### config.mk
export PLATFORM = asap7
export DESIGN_NAME = gc_poll_scheduler_flat
export DESIGN_NICKNAME = d
export VERILOG_FILES = /design/src/rtl/gc_pkg.sv /design/src/rtl/gc_poll_scheduler_if.sv /design/src/rtl/gc_edge_detect.sv /design/src/rtl/gc_poll_scheduler.sv /design/src/flat_wrapper.sv
export SDC_FILE = /design/constraint.sdc
export NUM_CORES = 1
export LEC_CHECK = 0
export ABC_AREA = 1
export BUFFER_PORTS_ARGS = -buffer_cell BUFx2_ASAP7_75t_R
export CORE_AREA = 3 3 18.3 24.6
export CORNER = BC
export CTS_CLUSTER_SIZE = 20
export DETAILED_ROUTE_END_ITERATION = 12
export DIE_AREA = 0 0 21.3 27.6
export GPL_TIMING_DRIVEN = 0
export SETUP_SLACK_MARGIN = 20.0
export SLEW_MARGIN = 15
export SYNTH_ARGS = -nofsm -noshare
export SYNTH_HDL_FRONTEND = slang
export SYNTH_SLANG_ARGS = --single-unit
export TNS_END_PERCENT = 10
### constraint.sdc
# times in ps, capacitances in fF
create_clock -name clk -period 265 [get_ports clk]
set_clock_uncertainty 15 [all_clocks]
set_input_delay 26.5 -clock clk [delete_from_list [all_inputs] [get_ports clk]]
set_output_delay 26.5 -clock clk [all_outputs]
set_load 1 [all_outputs]
### src/rtl/gc_pkg.sv
// Shared types and constants for the GameCube poll scheduler: FSM states,
// button indices, response bit positions and neutral analog values.
package gc_pkg;

    typedef enum logic [1:0] {
        ST_IDLE,
        ST_REQ,
        ST_WAIT,
        ST_UPDATE
    } gc_state_e;

    localparam int RD_W    = 64;
    localparam int NUM_BTN = 12;

    // Index of each button in the held/pressed/released vectors.
    localparam int BTN_A      = 0;
    localparam int BTN_B      = 1;
    localparam int BTN_X      = 2;
    localparam int BTN_Y      = 3;
    localparam int BTN_START  = 4;
    localparam int BTN_L      = 5;
    localparam int BTN_R      = 6;
    localparam int BTN_Z      = 7;
    localparam int BTN_DUP    = 8;
    localparam int BTN_DDOWN  = 9;
    localparam int BTN_DRIGHT = 10;
    localparam int BTN_DLEFT  = 11;

    // Bit positions in the 64-bit response (bit 63 arrives first).
    localparam int POS_HDR_HI    = 63;
    localparam int POS_HDR_LO    = 61;
    localparam int POS_START     = 60;
    localparam int POS_Y         = 59;
    localparam int POS_X         = 58;
    localparam int POS_B         = 57;
    localparam int POS_A         = 56;
    localparam int POS_VALID     = 55;
    localparam int POS_L         = 54;
    localparam int POS_R         = 53;
    localparam int POS_Z         = 52;
    localparam int POS_DUP       = 51;
    localparam int POS_DDOWN     = 50;
    localparam int POS_DRIGHT    = 49;
    localparam int POS_DLEFT     = 48;
    localparam int POS_ANALOG_HI = 47;

    localparam logic [7:0] STICK_NEUTRAL = 8'h80;
    localparam logic [7:0] TRIG_NEUTRAL  = 8'h00;

    // Field order matches the response: joy_x lands on [47:40].
    typedef struct packed {
        logic [7:0] joy_x;
        logic [7:0] joy_y;
        logic [7:0] c_x;
        logic [7:0] c_y;
        logic [7:0] l_trig;
        logic [7:0] r_trig;
    } gc_analog_t;

    localparam gc_analog_t ANALOG_NEUTRAL = '{
        joy_x:  STICK_NEUTRAL,
        joy_y:  STICK_NEUTRAL,
        c_x:    STICK_NEUTRAL,
        c_y:    STICK_NEUTRAL,
        l_trig: TRIG_NEUTRAL,
        r_trig: TRIG_NEUTRAL
    };

endpackage

### src/rtl/gc_poll_scheduler_if.sv
// Handshake between the poll scheduler (master) and the single-wire reader (slave).
interface gc_poll_scheduler_if;
    import gc_pkg::*;

    logic            rd_start;
    logic            rd_abort;
    logic            rd_done;
    logic            rd_err;
    logic [RD_W-1:0] rd_data;

    modport master (
        output rd_start,
        output rd_abort,
        input  rd_done,
        input  rd_err,
        input  rd_data
    );

    modport slave (
        input  rd_start,
        input  rd_abort,
        output rd_done,
        output rd_err,
        output rd_data
    );

endinterface

### src/rtl/gc_edge_detect.sv
// Held-button register with one-cycle pressed/released pulses. A clear drops
// every held button, which shows up as a released pulse for each of them.
module gc_edge_detect
    import gc_pkg::*;
#(
    parameter int W = NUM_BTN
) (
    input  logic         clk_i,
    input  logic         rst_ni,
    input  logic         load_i,
    input  logic         clr_i,
    input  logic [W-1:0] btn_i,
    output logic [W-1:0] btn_o,
    output logic [W-1:0] pressed_o,
    output logic [W-1:0] released_o
);

    logic [W-1:0] btn_q;
    logic [W-1:0] pressed_q;
    logic [W-1:0] released_q;

    // Update held state and emit edge pulses; clear takes priority over load.
    always_ff @(posedge clk_i) begin
        if (!rst_ni) begin
            btn_q      <= '0;
            pressed_q  <= '0;
            released_q <= '0;
        end else begin
            pressed_q  <= '0;
            released_q <= '0;
            if (clr_i) begin
                btn_q      <= '0;
                released_q <= btn_q;
            end else if (load_i) begin
                btn_q      <= btn_i;
                pressed_q  <= btn_i & ~btn_q;
                released_q <= ~btn_i & btn_q;
            end
        end
    end

    assign btn_o      = btn_q;
    assign pressed_o  = pressed_q;
    assign released_o = released_q;

endmodule

### src/rtl/gc_poll_scheduler.sv
// GameCube poll scheduler: periodic poll requests, WAIT timeout with abort,
// response validation, snapshot latching and debounced connected flag.
module gc_poll_scheduler
    import gc_pkg::*;
#(
    parameter int CLK_HZ      = 100_000_000,
    parameter int POLL_HZ     = 120,
    parameter int TIMEOUT_CYC = 50_000,
    parameter int MAX_FAIL    = 3
) (
    input  logic                clk,
    input  logic                reset,
    gc_poll_scheduler_if.master rd,
    output logic [NUM_BTN-1:0]  buttons,
    output logic [7:0]          joy_x,
    output logic [7:0]          joy_y,
    output logic [7:0]          c_x,
    output logic [7:0]          c_y,
    output logic [7:0]          l_trig,
    output logic [7:0]          r_trig,
    output logic [NUM_BTN-1:0]  pressed,
    output logic [NUM_BTN-1:0]  released,
    output logic                frame_valid,
    output logic                connected
);

    localparam int POLL_DIV = CLK_HZ / POLL_HZ;
    localparam int DIV_W    = (POLL_DIV > 1) ? $clog2(POLL_DIV) : 1;
    localparam int TO_W     = (TIMEOUT_CYC > 1) ? $clog2(TIMEOUT_CYC) : 1;
    localparam int FC_W     = $clog2(MAX_FAIL + 1);

    localparam logic [DIV_W-1:0] DIV_LAST  = DIV_W'(POLL_DIV - 1);
    localparam logic [TO_W-1:0]  TO_LAST   = TO_W'(TIMEOUT_CYC - 1);
    localparam logic [FC_W-1:0]  FC_MAX    = FC_W'(MAX_FAIL);
    localparam logic [FC_W-1:0]  FC_LAST   = FC_W'(MAX_FAIL - 1);

    gc_state_e          state_q;
    logic [DIV_W-1:0]   div_q, div_d;
    logic               pending_q, pending_d;
    logic [TO_W-1:0]    to_cnt_q;
    logic [RD_W-1:0]    data_q;
    logic               err_q;
    logic [FC_W-1:0]    fail_cnt_q;
    logic               connected_q;
    logic               frame_valid_q;
    logic               rd_start_q;
    logic               rd_abort_q;
    gc_analog_t         analog_q;
    gc_analog_t         analog_new;
    logic [NUM_BTN-1:0] btn_new;
    logic               wrap;
    logic               frame_ok;
    logic               fail_last;
    logic               snap_load;
    logic               snap_clr;

    // Free-running poll divider; a tick arriving while one is pending is dropped.
    always_comb begin
        wrap      = (div_q == DIV_LAST);
        div_d     = wrap ? '0 : div_q + 1'b1;
        pending_d = pending_q;
        if (state_q == ST_IDLE && pending_q) begin
            pending_d = 1'b0;
        end else if (wrap) begin
            pending_d = 1'b1;
        end
    end

    // Divider and pending registers.
    always_ff @(posedge clk) begin
        if (!reset) begin
            div_q     <= '0;
            pending_q <= 1'b0;
        end else begin
            div_q     <= div_d;
            pending_q <= pending_d;
        end
    end

    // Decode the captured response and decide how UPDATE treats it.
    always_comb begin
        btn_new             = '0;
        btn_new[BTN_A]      = data_q[POS_A];
        btn_new[BTN_B]      = data_q[POS_B];
        btn_new[BTN_X]      = data_q[POS_X];
        btn_new[BTN_Y]      = data_q[POS_Y];
        btn_new[BTN_START]  = data_q[POS_START];
        btn_new[BTN_L]      = data_q[POS_L];
        btn_new[BTN_R]      = data_q[POS_R];
        btn_new[BTN_Z]      = data_q[POS_Z];
        btn_new[BTN_DUP]    = data_q[POS_DUP];
        btn_new[BTN_DDOWN]  = data_q[POS_DDOWN];
        btn_new[BTN_DRIGHT] = data_q[POS_DRIGHT];
        btn_new[BTN_DLEFT]  = data_q[POS_DLEFT];
        analog_new = gc_analog_t'(data_q[POS_ANALOG_HI:0]);
        frame_ok   = !err_q && (data_q[POS_HDR_HI:POS_HDR_LO] == 3'b000)
                     && data_q[POS_VALID];
        fail_last  = (fail_cnt_q == FC_LAST);
        snap_load  = (state_q == ST_UPDATE) && frame_ok;
        snap_clr   = (state_q == ST_UPDATE) && !frame_ok && fail_last;
    end

    gc_edge_detect #(.W(NUM_BTN)) u_edge (
        .clk_i      (clk),
        .rst_ni     (reset),
        .load_i     (snap_load),
        .clr_i      (snap_clr),
        .btn_i      (btn_new),
        .btn_o      (buttons),
        .pressed_o  (pressed),
        .released_o (released)
    );

    // Poll FSM with registered handshake, snapshot and connection outputs.
    // A timeout is folded into UPDATE as an errored frame so both failure
    // kinds share one debounce path.
    always_ff @(posedge clk) begin
        if (!reset) begin
            state_q       <= ST_IDLE;
            rd_start_q    <= 1'b0;
            rd_abort_q    <= 1'b0;
            frame_valid_q <= 1'b0;
            to_cnt_q      <= '0;
            data_q        <= '0;
            err_q         <= 1'b0;
            fail_cnt_q    <= '0;
            connected_q   <= 1'b0;
            analog_q      <= ANALOG_NEUTRAL;
        end else begin
            rd_start_q    <= 1'b0;
            rd_abort_q    <= 1'b0;
            frame_valid_q <= 1'b0;
            case (state_q)
                ST_IDLE: begin
                    if (pending_q) begin
                        rd_start_q <= 1'b1;
                        state_q    <= ST_REQ;
                    end
                end
                ST_REQ: begin
                    to_cnt_q <= '0;
                    state_q  <= ST_WAIT;
                end
                ST_WAIT: begin
                    if (rd.rd_done) begin
                        data_q  <= rd.rd_data;
                        err_q   <= rd.rd_err;
                        state_q <= ST_UPDATE;
                    end else if (to_cnt_q == TO_LAST) begin
                        rd_abort_q <= 1'b1;
                        err_q      <= 1'b1;
                        state_q    <= ST_UPDATE;
                    end else begin
                        to_cnt_q <= to_cnt_q + 1'b1;
                    end
                end
                ST_UPDATE: begin
                    state_q <= ST_IDLE;
                    if (frame_ok) begin
                        analog_q      <= analog_new;
                        frame_valid_q <= 1'b1;
                        fail_cnt_q    <= '0;
                        connected_q   <= 1'b1;
                    end else if (fail_cnt_q < FC_MAX) begin
                        fail_cnt_q <= fail_cnt_q + 1'b1;
                        if (fail_last) begin
                            connected_q <= 1'b0;
                            analog_q    <= ANALOG_NEUTRAL;
                        end
                    end
                end
                default: state_q <= ST_IDLE;
            endcase
        end
    end

    assign rd.rd_start  = rd_start_q;
    assign rd.rd_abort  = rd_abort_q;
    assign frame_valid  = frame_valid_q;
    assign connected    = connected_q;
    assign joy_x        = analog_q.joy_x;
    assign joy_y        = analog_q.joy_y;
    assign c_x          = analog_q.c_x;
    assign c_y          = analog_q.c_y;
    assign l_trig       = analog_q.l_trig;
    assign r_trig       = analog_q.r_trig;

endmodule

### src/flat_wrapper.sv
// flat-port wrapper written by rule: the top's interface ports become plain ports
module gc_poll_scheduler_flat import gc_pkg::*;
#(
    parameter int CLK_HZ      = 100_000_000,
    parameter int POLL_HZ     = 120,
    parameter int TIMEOUT_CYC = 50_000,
    parameter int MAX_FAIL    = 3
)
  (clk, reset, buttons, joy_x, joy_y, c_x, c_y, l_trig, r_trig, pressed, released, frame_valid, connected, rd_rd_start, rd_rd_abort, rd_rd_done, rd_rd_err, rd_rd_data);
  gc_poll_scheduler_if rd_i ();
  input  logic clk;
  input  logic reset;
  output logic [NUM_BTN-1:0] buttons;
  output logic [7:0] joy_x;
  output logic [7:0] joy_y;
  output logic [7:0] c_x;
  output logic [7:0] c_y;
  output logic [7:0] l_trig;
  output logic [7:0] r_trig;
  output logic [NUM_BTN-1:0] pressed;
  output logic [NUM_BTN-1:0] released;
  output logic frame_valid;
  output logic connected;
  output wire logic [$bits(rd_i.rd_start)-1:0] rd_rd_start;
  output wire logic [$bits(rd_i.rd_abort)-1:0] rd_rd_abort;
  input wire logic [$bits(rd_i.rd_done)-1:0] rd_rd_done;
  input wire logic [$bits(rd_i.rd_err)-1:0] rd_rd_err;
  input wire logic [$bits(rd_i.rd_data)-1:0] rd_rd_data;
  assign rd_rd_start = rd_i.rd_start;
  assign rd_rd_abort = rd_i.rd_abort;
  assign rd_i.rd_done = rd_rd_done;
  assign rd_i.rd_err = rd_rd_err;
  assign rd_i.rd_data = rd_rd_data;
  gc_poll_scheduler #(.CLK_HZ(CLK_HZ), .POLL_HZ(POLL_HZ), .TIMEOUT_CYC(TIMEOUT_CYC), .MAX_FAIL(MAX_FAIL)) u_core (.clk(clk), .reset(reset), .rd(rd_i), .buttons(buttons), .joy_x(joy_x), .joy_y(joy_y), .c_x(c_x), .c_y(c_y), .l_trig(l_trig), .r_trig(r_trig), .pressed(pressed), .released(released), .frame_valid(frame_valid), .connected(connected));
endmodule
==> results of run 1 <==
[path summary, 6_finish.rpt]
| kind | from | endpoint | depth (start not counted) | slack (ps) |
|---|---|---|---|---|
| worst max-delay path | u_core.to_cnt_q[0]$_SDFFE_PN0P_ | u_core.to_cnt_q[15]$_SDFFE_PN0P_ | 9 | 32 |
| worst min-delay path | rd_rd_data[32] | u_core.data_q[32]$_SDFFE_PN0P_ | 5 | 2 |
| worst max register to register | u_core.to_cnt_q[0]$_SDFFE_PN0P_ | u_core.to_cnt_q[15]$_SDFFE_PN0P_ | 9 | 32 |
| worst min register to register | u_core.data_q[23]$_SDFFE_PN0P_ | u_core.c_y[7]$_SDFFE_PN1P_ | 1 | 21 |
[area by class of cell]
type,instances,area (sq um),share of cell area
buffer,46,4.14,0.0256
clock buffer,25,7.23,0.0447
sequential,194,56.6,0.349
timing repair buffer,365,26.6,0.164
multi-input combinational,530,53.2,0.329
inverter,193,8.53,0.0527
clock inverter,6,1.04,0.00639
tap,158,4.61,0.0284
[layer usage]
metal / share of wire / global-route usage
M2: 0.38 / 0.122
M4: 0.080 / 0.0237
M5: 0.053 / 0.0252
M7: 0 / 0
M3: 0.48 / 0.127
M6: 0 / 0
[cells by family after synthesis]
logic type      Yosys count  share of synthesized area
compound gates          246                      0.213
simple gates            275                      0.210
xor+xnor                  9                     0.0118
flops                   194                      0.462
buf+inv                 239                      0.103
[metrics by stage]
stage	hold slack (ps)	setup WS [ps]	std cells	total power [W]
after floorplan	14.3	56.7	963	0.00119
after global placement	20.2	38.3	1276	0.00122
after detailed placement	20.6	39.1	1276	0.00122
after CTS	0.0808	36.2	1511	0.00253
after global routing	0.332	24.4	1517	0.00257
final	1.86	32.1	1517	0.00252
[report_power, final]
group	leakage, nW	internal (W)	switching [W]
clock	7.72	0.000800	0.000477
combinational	67.2	0.0000826	0.0000536
sequential	31.8	0.00111	0.00000112
total	107	0.00199	0.000531
[state kept, by name, indices dropped and copies added, names as in the netlist, 2 cells and up]
register / cells
u_core.l_trig: 8
u_core.to_cnt_q: 16
u_core.joy_x: 8
u_core.u_edge.btn_o: 12
u_core.c_y: 8
u_core.r_trig: 8
u_core.u_edge.pressed_o: 12
u_core.fail_cnt_q: 2
u_core.u_edge.released_o: 12
u_core.c_x: 8
u_core.data_q: 64
u_core.div_q: 20
u_core.joy_y: 8
u_core.state_q: 2
[critical path: stages, from the launching register on]
cell and delay [ps]:
DFFHQNx1 52, NOR2x2 21, NAND2x2 24, INVx4 9
NAND2x1 11, OAI21x1 17, NOR2x2 23, BUFx12f 19
OAI21x1 11, AOI21x1 9
[layout by cell type (no fill, tap or decap), types with 2 or more instances in the layout]
cell type	Yosys	final
DFFHQNx1	194	194
BUFx6f	5	5
INVx3	0	2
NAND3x1	11	11
BUFx24	0	3
NAND2x2	2	2
AO21x1	56	56
OR4x1	2	2
OA21x2	120	120
AND4x1	16	16
AOI21x1	36	36
NOR2x2	3	3
BUFx12f	2	2
NOR3x1	3	3
BUFx4f	0	2
INVx1	191	191
AND3x1	30	30
AND2x2	60	60
NAND2x1	75	75
NOR2x1	71	71
OAI21x1	13	13
XOR2x2	8	8
OA211x2	6	6
AOI211x1	10	10
BUFx2	36	403
INVx4	2	2
BUFx16f	0	16
AOI22x1	4	4
BUFx3	3	3
==> results.md, run 1 <==
* Residual DRC at 0
* Die ar. at 588 sq um
* Vias per Instance at 5.86
* CTS clk-pin slew, worst paths at 11 ps
* Routability cong. at 0.524
* Cell Area, Synth at about 120 sq um
* Worst setup path class: reg -> reg
* Slew Viols, Final at 0
* Peak supply drop at 8.42 mV
* Syn nets at 1031
* Top-area cell type share of the netlist area at 0.462
* Synth async-reset ratio at 0
* Largest area contributor in the netlist: DFFHQNx1
* Largest net degree at the start of global routing at 17
* Tmin final at 233 ps
* Clock insertion delay at the later pin of the skew report at 64 ps
* First-pass GRT wire length at 4570 microns
* Syn Inst Count at 963
* Max Buffers Root-to-Sink at 2
* DR WL/cell at 1.96 microns
* Dpl cell area at 138 sq um
* Worst-Margin Slew at 57.7 ps
* Share of cells above drive strength 1 at 0.475
* Ys flop type: DFFHQNx1
* Sum Neg Setup Slack at 0 ps
* Root Buffer: BUFx8
* Power Dens Cells at between 15000 and 20000 mW/mm^2
* Largest cells by area after synthesis: DFFHQNx1 (46%), OA21x2 (10%), INVx1 (6.8%), NAND2x1 (5.4%), NOR2x1 (5.1%)
* Post-Route WL at 2970 microns
* Synth top cells by count: DFFHQNx1 (194), INVx1 (191), OA21x2 (120), NAND2x1 (75), NOR2x1 (71)
* # resized after CTS at 0
* Final Instance Area at between 150 and 200 sq um
* #FFs+latches synth at 194
* Top-count cell post-synth: DFFHQNx1
* Post-DP HPWL at approximately 2200 microns
* CTS H-tree depth at 4
* Startpoint types: flip-flop
* Layout area overhead at 32.2%
* Yosys warnings at 1
* N_diodes at 0
* Fin util at 0.499
* Slew headroom at 0.820
* Clock sink count at 194
* CTS Buf Count at 17
* Die Wd at approximately 21 microns
* # IOs at around 160
* Via count at 8884
* Postcts setup bufs at 0
* Lkg Pwr at 107 nW
* Fill count at 1698
* Register area share after synthesis at 0.462
* Grt ovf at 0
* Mean Syn Cell Area at 0.127 sq um
* RSZ-0062 raised after global routing: no
* CP Data Required Time at approximately 300 ps
* IO buf count at 155
* Initial DRC count at 124
* Count of different cell masters after synthesis at 29
* Worst Path Arrival at 266 ps
* Status: finished, final reports clean
* Number of max-cap violations at 0
* Overall Global Routing Usage at 0.0611
* Worst Setup End Kind: flip-flop
* Chip Height at around 28 microns
* Min-Delay Path Class: in -> reg
* M4 wire len at roughly 240 microns
* TritonCTS clock tree: done
* Core area at approximately 320 sq um
* Vias in the first global route at 8718
* DR WL M3 at 1430 microns
* DRT M2 WL at 1140 microns
* Fin. Hold Viols at 0
* Row count at 79
* Post-route ant nets at 0
* # hold bufs at CTS at 204
* Initial core utilization at 0.377
* Final critical-path share of the clock period at 0.879
* Max Clk Rate at 4290 MHz
* Drt pass-1 iters at 4
* Nets@finish at 1415
* CP Max Fanout at 10
* Final Setup Violations at 0
Note: power is estimated with default switching activity, not from simulation.
==> run 2, diff against run 1 <==
--- a/config.mk
+++ b/config.mk
@@ -7,15 +7,17 @@
 export LEC_CHECK = 0
 export ABC_AREA = 1
 export BUFFER_PORTS_ARGS = -buffer_cell BUFx2_ASAP7_75t_R
-export CORE_AREA = 3 3 18.3 24.6
+export CORE_AREA = 3 3 19 25.5
 export CORNER = BC
 export CTS_CLUSTER_SIZE = 20
 export DETAILED_ROUTE_END_ITERATION = 12
-export DIE_AREA = 0 0 21.3 27.6
+export DIE_AREA = 0 0 22 28.5
 export GPL_TIMING_DRIVEN = 0
 export SETUP_SLACK_MARGIN = 20.0
 export SLEW_MARGIN = 15
 export SYNTH_ARGS = -nofsm -noshare
 export SYNTH_HDL_FRONTEND = slang
+export SYNTH_HIERARCHICAL = 1
+export SYNTH_MINIMUM_KEEP_SIZE = 0
 export SYNTH_SLANG_ARGS = --single-unit
 export TNS_END_PERCENT = 10
==> run 2 against run 1 <==
Net effect: sequential power grew 5%; synthesized area increased by 8.9%; register-to-register slack about the same; largest cell class is now multi-input combinational cells; synthesized cell count rose by 7.9%; wire length rose by 9.2%; global-route usage rose by 0.16 points; first-iteration DRC count grew 19%; combinational power increased by 70%; setup slack better by 0.32 ps; hold slack improved by 4.1 ps.
==> results.md, run 2 <==
* CP endpoint: u_core/to_cnt_q[10]$_SDFFE_PN0P_
* Tmin final at 233 ps (-0.318 ps)
* Drt pass-1 iters at 3 (-1)
* Register with the most flip-flops: u_core/data_q
* Syn nets at 1107 (+7.4%)
* CP max stage cell: DFFHQNx1
* Initial DRC count at 148 (+19%)
* Syn Inst Count at 1039 (+7.9%)
* Chip Height at 28.5 microns (+3.3%)
* CTS clk-pin slew, worst paths at 13 ps (+2 ps)
* Vias per Instance at 6.03 (+2.9%)
* Grt ovf at 0 (unchanged)
* # IOs at 156 (unchanged)
* Biggest regs: u_core/data_q x64, u_core/div_q x20, u_core/to_cnt_q x16
* Final Setup Violations at 0 (unchanged)
* Combinational share of power at 0.085 (+0.031)
* Residual DRC at 0 (unchanged)
* Die Wd at 22 microns (+3.3%)
* Most common cell after layout, fill and taps aside: BUFx2
* Critical Path Start: u_core/to_cnt_q[0]$_SDFFE_PN0P_
* Vias in the first global route at 9475 (+8.7%)
* Crit-path max cell delay at 54 ps (+2 ps)
* Fin util at 0.489 (-0.00965)
* TritonCTS clock tree: done
* IO buf count at 154 (-0.65%)
* Register area share after synthesis at 0.424 (-0.0378)
* Core area at 353 sq um (+8.6%)
* Cell Area, Synth at 133 sq um (+8.9%)
* Status: finished, final reports clean
* Worst setup path class: reg -> reg
* CP Data Required Time at 301 ps (+3 ps)
* Final critical-path share of the clock period at 0.878 (-0.00120)
* Yosys warnings at 34 (+33)
* Mean Syn Cell Area at 0.128 sq um (+0.94%)
* Root Buffer: BUFx8
* Post-route ant nets at 0 (unchanged)
* Max Buffers Root-to-Sink at 2 (unchanged)
* Slew Viols, Final at 0 (unchanged)
* R2R Setup Slk at 32 ps (about the same)
* Peak supply drop at 10.0 mV (+19%)
* N_diodes at 0 (unchanged)
* Share of cells above drive strength 1 at 0.409 (-0.0668)
* Sw frac at 0.218 (+0.00685)
* Clock insertion delay at the later pin of the skew report at 63 ps (about the same)
* Ys flop type: DFFHQNx1
* Most frequent cells in the layout: BUFx2 (391), NAND2x1 (224), DFFHQNx1 (194), INVx1 (149), NOR2x1 (73)
* #FFs+latches synth at 194 (unchanged)
* Power share of the sequential group at 0.428 (-0.012)
* Internal power at 0.00211 W (+6.3%)
* Top-area cell type share of the netlist area at 0.424 (-0.0378)
* Initial core utilization at 0.378 (+0.00112)
* Worst Path Arrival at 268 ps (+3 ps)
* Largest area contributor in the netlist: DFFHQNx1
* Worst flop-to-flop path endpoint: u_core/to_cnt_q[10]$_SDFFE_PN0P_
* Largest net degree at the start of global routing at 17 (unchanged)
* Min-Delay Path Class: in -> reg
* Place WS at 6.87 ps (-32.2 ps)
* Worst Setup End Kind: flip-flop
* Die ar. at 627 sq um (+6.7%)
* Synth async-reset ratio at 0 (unchanged)
* Count of different cell masters after synthesis at 31 (+6.9%)
* Post-Route WL at 3240 microns (+9.2%)
* Fin. Hold Viols at 0 (unchanged)
* Row count at 82 (+3.8%)
* P_sw at 0.000588 W (+11%)
* Critical path buffers and inverters at 1 (-1)
* Clock sink count at 194 (unchanged)
* Nets@finish at 1483 (+4.8%)
* CTS Buf Count at 17 (unchanged)
* Setup ws final at 32.4 ps (+0.318 ps)
* RSZ-0062 raised after global routing: no
* Synth top cells by count: NAND2x1 (225), DFFHQNx1 (194), INVx1 (149), NOR2x1 (73), OA211x2 (64)
* Largest cells by area after synthesis: DFFHQNx1 (42%), NAND2x1 (15%), OA211x2 (5.6%), OAI21x1 (5.3%), INVx1 (4.9%)
* DR WL/cell at 2.04 microns (+4.1%)
* RR Startpoint: u_core/to_cnt_q[0]$_SDFFE_PN0P_
* Overall Global Routing Usage at 0.0627 (+0.00162)
* Slew headroom at 0.776 (-0.0439)
* Top-count cell post-synth: NAND2x1
* Largest register FFs at 64 (unchanged)
* Number of max-cap violations at 0 (unchanged)
* Power Dens Cells at 15700 mW/mm^2 (+0.70%)
* Sequence of cells on the critical path: NOR2x2 -> NAND2x2 -> INVx3 -> NAND2x1 -> OAI21x1 -> NAND2x2 -> AOI21x1 -> NOR2x2
* Crit path depth at 8 (-1)
* Reg2Reg Depth at 8 (-1)
* Worst-Margin Slew at 71.7 ps (+14.0 ps)
* CTS H-tree depth at 4 (unchanged)
* CP Max Fanout at 8 (-2)
* Crit path max-delay family: simple AND/OR/NAND/NOR gates
* Clock network fraction of total power at 0.487 (-0.019)
* Sum Neg Setup Slack at 0 ps (unchanged)
* Post-DP HPWL at 2510 microns (+12%)
* Lkg Pwr at 114 nW (+6.8%)
* Max Clk Rate at 4300 MHz (+0.14%)
* Startpoint types: flip-flop
* First-pass GRT wire length at 4990 microns (+9.3%)
* Routability cong. at 0.530 (+1.1%)
* Layout area overhead at 29.3%
* Via count at 9591 (+8.0%)
-- run 2: cell families after synthesis --
logic type | share of synthesized area
AO/OA/AOI/OAI | 0.171
flip-flops | 0.424
XOR/XNOR | 0.00361
AND/OR/NAND/NOR | 0.301
buffers and inverters | 0.101
-- run 2: area by class of cell --
type	count	area, sq um
clock buffer	29	7.98
multi-input combinational	620	63.5
buffer	63	6.05
timing repair buffer	357	26.1
tap	164	4.78
sequential	194	56.6
inverter	162	7.38
clock inverter	2	0.190
fill	1921	180
-- run 2: per-stage QoR --
stage                     power [W]  instance area [sq um]  cells  hold WS, ps
after floorplan             0.00132                    133   1039         14.3
after global placement      0.00136                    149   1357         19.8
after detailed placement    0.00136                    149   1357         20.2
after CTS                   0.00272                    172   1589         2.09
after global routing        0.00276                    172   1591         3.05
final                       0.00270                    172   1591         6.00
-- run 2: per-layer routing --
metal,GRT usage,up-vias,wire (microns)
M1,-,4047,-
M2,0.118,5082,1170
M3,0.136,342,1680
M4,0.0217,120,209
M5,0.0275,0,188
M6,0,0,0
M7,0,-,0
-- run 2: worst register-to-register path, stage by stage (launching register included) --
cell      delay [ps]
DFFHQNx1          54
NOR2x2            22
NAND2x2           28
INVx3             13
NAND2x1           11
OAI21x1           28
NAND2x2           31
AOI21x1           15
NOR2x2             8
-- run 2: what timing repair did --
action                                 4_1_cts  5_1_grt
resized for setup                            2        0
hold buffers                               201        0
endpoints found under the hold margin      105        0
setup buffers                                0        2
setup endpoints to repair                   23       13
pin swaps                                    0        1
-- run 2: power groups by stage --
stage                     sequential [W]  clock, W  combinational, W
final                            0.00116   0.00132          0.000231
after global routing             0.00116   0.00136          0.000242
after CTS                        0.00116   0.00133          0.000231
after detailed placement         0.00119         0          0.000167
after global placement           0.00119         0          0.000166
after floorplan                  0.00119         0          0.000127
-- run 2: how the worst min path moves through the flow --
stage                                 startpoint                              to  slack (ps)  depth (start not counted)
finish                            rd_rd_data[40]  u_core/data_q[40]$_SDFFE_PN0P_           6                          5
global route                      rd_rd_data[41]  u_core/data_q[41]$_SDFFE_PN0P_           3                          5
CTS                               rd_rd_data[41]  u_core/data_q[41]$_SDFFE_PN0P_           2                          5
detailed placement    u_core/c_y[7]$_SDFFE_PN1P_      u_core/c_y[7]$_SDFFE_PN1P_          20                          1
global placement    u_core/joy_x[7]$_SDFFE_PN1P_    u_core/joy_x[7]$_SDFFE_PN1P_          20                          1
floorplan                              rd_rd_err       u_core/err_q$_SDFFE_PN0P_          14                          2
==> run 3, diff against run 2 <==
--- a/config.mk
+++ b/config.mk
@@ -13,6 +13,7 @@
 export DETAILED_ROUTE_END_ITERATION = 12
 export DIE_AREA = 0 0 22 28.5
 export GPL_TIMING_DRIVEN = 0
+export REMOVE_ABC_BUFFERS = 1
 export SETUP_SLACK_MARGIN = 20.0
 export SLEW_MARGIN = 15
 export SYNTH_ARGS = -nofsm -noshare
==> run 3 against run 2 <==
Net effect: design area down 0.96%; setup slack worse by 27 ps; hold slack worse by 4.7 ps; clock power down 5%; critical path type unchanged; register-to-register slack worse by 27 ps; die area unchanged; sequential power about the same; largest power group unchanged; critical endpoint is now u_core/data_q[52]$_SDFFE_PN0P_.
==> results.md, run 3 (synthesis results as in run 2) <==
* Max Clk Rate at 3860 MHz (-10%)
* Critical path's most frequent cell: BUFx16f
* DR WL/cell at 2.04 microns (about the same)
* Root Buffer: BUFx8
* Die ar. at 627 sq um (unchanged)
* IO buf count at 155 (+0.65%)
* Post-Place Cells at 1303 (-4.0%)
* Grt ovf at 0 (unchanged)
* Power Dens Cells at 15500 mW/mm^2 (-1.3%)
* Max Buffers Root-to-Sink at 2 (unchanged)
* Final critical-path share of the clock period at 0.978 (+0.100)
* Internal power at 0.00204 W (-3.7%)
* Peak supply drop at 8.73 mV (-13%)
* Fin. Hold Viols at 0 (unchanged)
* Most common cell after layout, fill and taps aside: BUFx2
* CP max stage cell: DFFHQNx1
* Sum Neg Setup Slack at 0 ps (unchanged)
* M4 wire len at 251 microns (+20%)
* Overall Global Routing Usage at 0.0607 (-0.00205)
* First-pass GRT wire length at 4820 microns (-3.3%)
* Status: finished, final reports clean
* Startpoint types: flip-flop
* Tmin final at 259 ps (+26.6 ps)
* N_diodes at 0 (unchanged)
* Lkg Pwr at 112 nW (-2.2%)
* Number of max-cap violations at 0 (unchanged)
* Sw frac at 0.229 (+0.0115)
* Critical path buffers and inverters at 3 (+2)
* Largest net degree at the start of global routing at 46 (+29)
* Sequence of cells on the critical path: INVx2 -> NOR2x1 -> NAND2x2 -> BUFx16f -> BUFx16f -> NAND2x1 -> OA211x2
* Worst setup path class: reg -> reg
* CP Max Fanout at 36 (+28)
* P_sw at 0.000605 W (+2.9%)
* Drt pass-1 iters at 4 (+1)
* Register with the most flip-flops: u_core/data_q
* CTS clk-pin slew, worst paths at 11 ps (-2 ps)
* CP Data Required Time at 305 ps (+4 ps)
* Post-route ant nets at 0 (unchanged)
* Largest register FFs at 64 (unchanged)
* DR WL M3 at 1570 microns (-6.5%)
* RSZ-0062 raised after global routing: yes
* Post-Route WL at 3160 microns (-2.6%)
* Final Setup Violations at 0 (unchanged)
* Combinational share of power at 0.088 (+0.003)
* Fill count at 1820 (-5.3%)
* Core area at 353 sq um (unchanged)
* Vias per Instance at 6.01 (-0.33%)
* Worst Path Arrival at 299 ps (+31 ps)
* Layout area overhead at 28.0%
* Biggest regs: u_core/data_q x64, u_core/div_q x20, u_core/to_cnt_q x16
* Most frequent cells in the layout: BUFx2 (356), NAND2x1 (223), DFFHQNx1 (192), INVx1 (146), NOR2x1 (72)
* Routability cong. at 0.538 (+1.6%)
* Nets@finish at 1441 (-2.8%)
* Slew headroom at 0.526 (-0.250)
* Power share of the sequential group at 0.439 (+0.011)
* Vias in the first global route at 9036 (-4.6%)
* Post-Layout Cell Count at 1550 (-2.6%)
* Crit path max-delay family: buffers and inverters
* Share of cells above drive strength 1 at 0.395 (-0.0132)
* Initial DRC count at 165 (+11%)
* TritonCTS clock tree: done
* CTS Buf Count at 17 (unchanged)
* Residual DRC at 0 (unchanged)
* Initial core utilization at 0.378 (unchanged)
* Clock network fraction of total power at 0.474 (-0.013)
* Chip Height at 28.5 microns (unchanged)
* Clock insertion delay at the later pin of the skew report at 62 ps (about the same)
* Worst-Margin Slew at 152 ps (+79.9 ps)
* Min-Delay Path Class: in -> reg
* DRT M2 WL at 1190 microns (+1.7%)
* Via count at 9313 (-2.9%)
* Clock sink count at 194 (unchanged)
* Die Wd at 22 microns (unchanged)
* # IOs at 156 (unchanged)
* Post-DP HPWL at 2170 microns (-13%)
* Row count at 82 (unchanged)
* Crit-path max cell delay at 59 ps (+5 ps)
* Worst Setup End Kind: flip-flop
* Slew Viols, Final at 0 (unchanged)
* CTS H-tree depth at 4 (unchanged)
[run 3: cell types whose count changed in the layout (fill, tap and decap cells not counted), sizes merged]
cell / delta
BUF: -48
INV: +3
CKINVDC: +2
NAND3: +2
[run 3: path summary, 6_finish.rpt]
path	startpoint	to	slack, ps	cells after the start
setup / recovery	u_core/state_q[0]$_SDFFE_PN0P_	u_core/data_q[52]$_SDFFE_PN0P_	6	7
hold / removal	reset	u_core/data_q[53]$_SDFFE_PN0P_	1	2
hold reg to reg	u_core/c_x[7]$_SDFFE_PN1P_	u_core/c_x[7]$_SDFFE_PN1P_	20	1
setup reg to reg	u_core/state_q[0]$_SDFFE_PN0P_	u_core/data_q[52]$_SDFFE_PN0P_	6	7
[run 3: area by class of cell]
| class | count | area (sq um) | share of cell area |
|---|---|---|---|
| Tap cell | 164 | 4.78 | 0.0280 |
| Timing Repair inverter | 1 | 0.0875 | 0.000512 |
| Timing Repair Buffer | 375 | 29.7 | 0.174 |
| Clock inverter | 6 | 1.06 | 0.00623 |
| Clock buffer | 26 | 7.06 | 0.0413 |
| Inverter | 162 | 7.55 | 0.0442 |
| Multi-Input combinational cell | 622 | 63.9 | 0.374 |
| Sequential cell | 194 | 56.6 | 0.331 |
[run 3: power by group through the flow]
| stage | combinational [W] | clock (W) | sequential [W] |
|---|---|---|---|
| after floorplan | 0.000126 | 0 | 0.00119 |
| final | 0.000231 | 0.00125 | 0.00116 |
| after detailed placement | 0.000161 | 0 | 0.00119 |
| after global routing | 0.000242 | 0.00131 | 0.00116 |
| after global placement | 0.000179 | 0 | 0.00119 |
| after CTS | 0.000229 | 0.00127 | 0.00116 |
[run 3: through the flow]
stage | instance area (sq um) | hold slack (ps) | utilization | power (W) | setup WS, ps
2_1_floorplan | 127 | 10.3 | - | 0.00132 | -200
3_3_place_gp | 143 | 20.0 | 0.407 | 0.00137 | -546
3_5_place_dp | 146 | 20.4 | 0.414 | 0.00135 | -187
4_1_cts | 170 | 1.17 | 0.482 | 0.00266 | 12.0
5_1_grt | 171 | 0.775 | 0.484 | 0.00271 | 1.73
6_report | 171 | 1.35 | 0.484 | 0.00264 | 5.81
[run 3: repair_timing]
action                                  4_1_cts  5_1_grt
setup buffers                                 6        6
gates resized for setup                      17        0
hold endpoints to repair                     69        0
cloned                                        3        0
endpoints found under the setup margin      144      122
pin swaps                                     4        1
hold buffers                                200        0
[run 3: routing by layer]
layer,track usage,vias to the layer above,part of all wire
M1,-,3968,-
M2,0.120,4907,0.38
M3,0.126,341,0.50
M4,0.0258,97,0.079
M5,0.0225,0,0.048
M6,0,0,0
M7,0,-,0
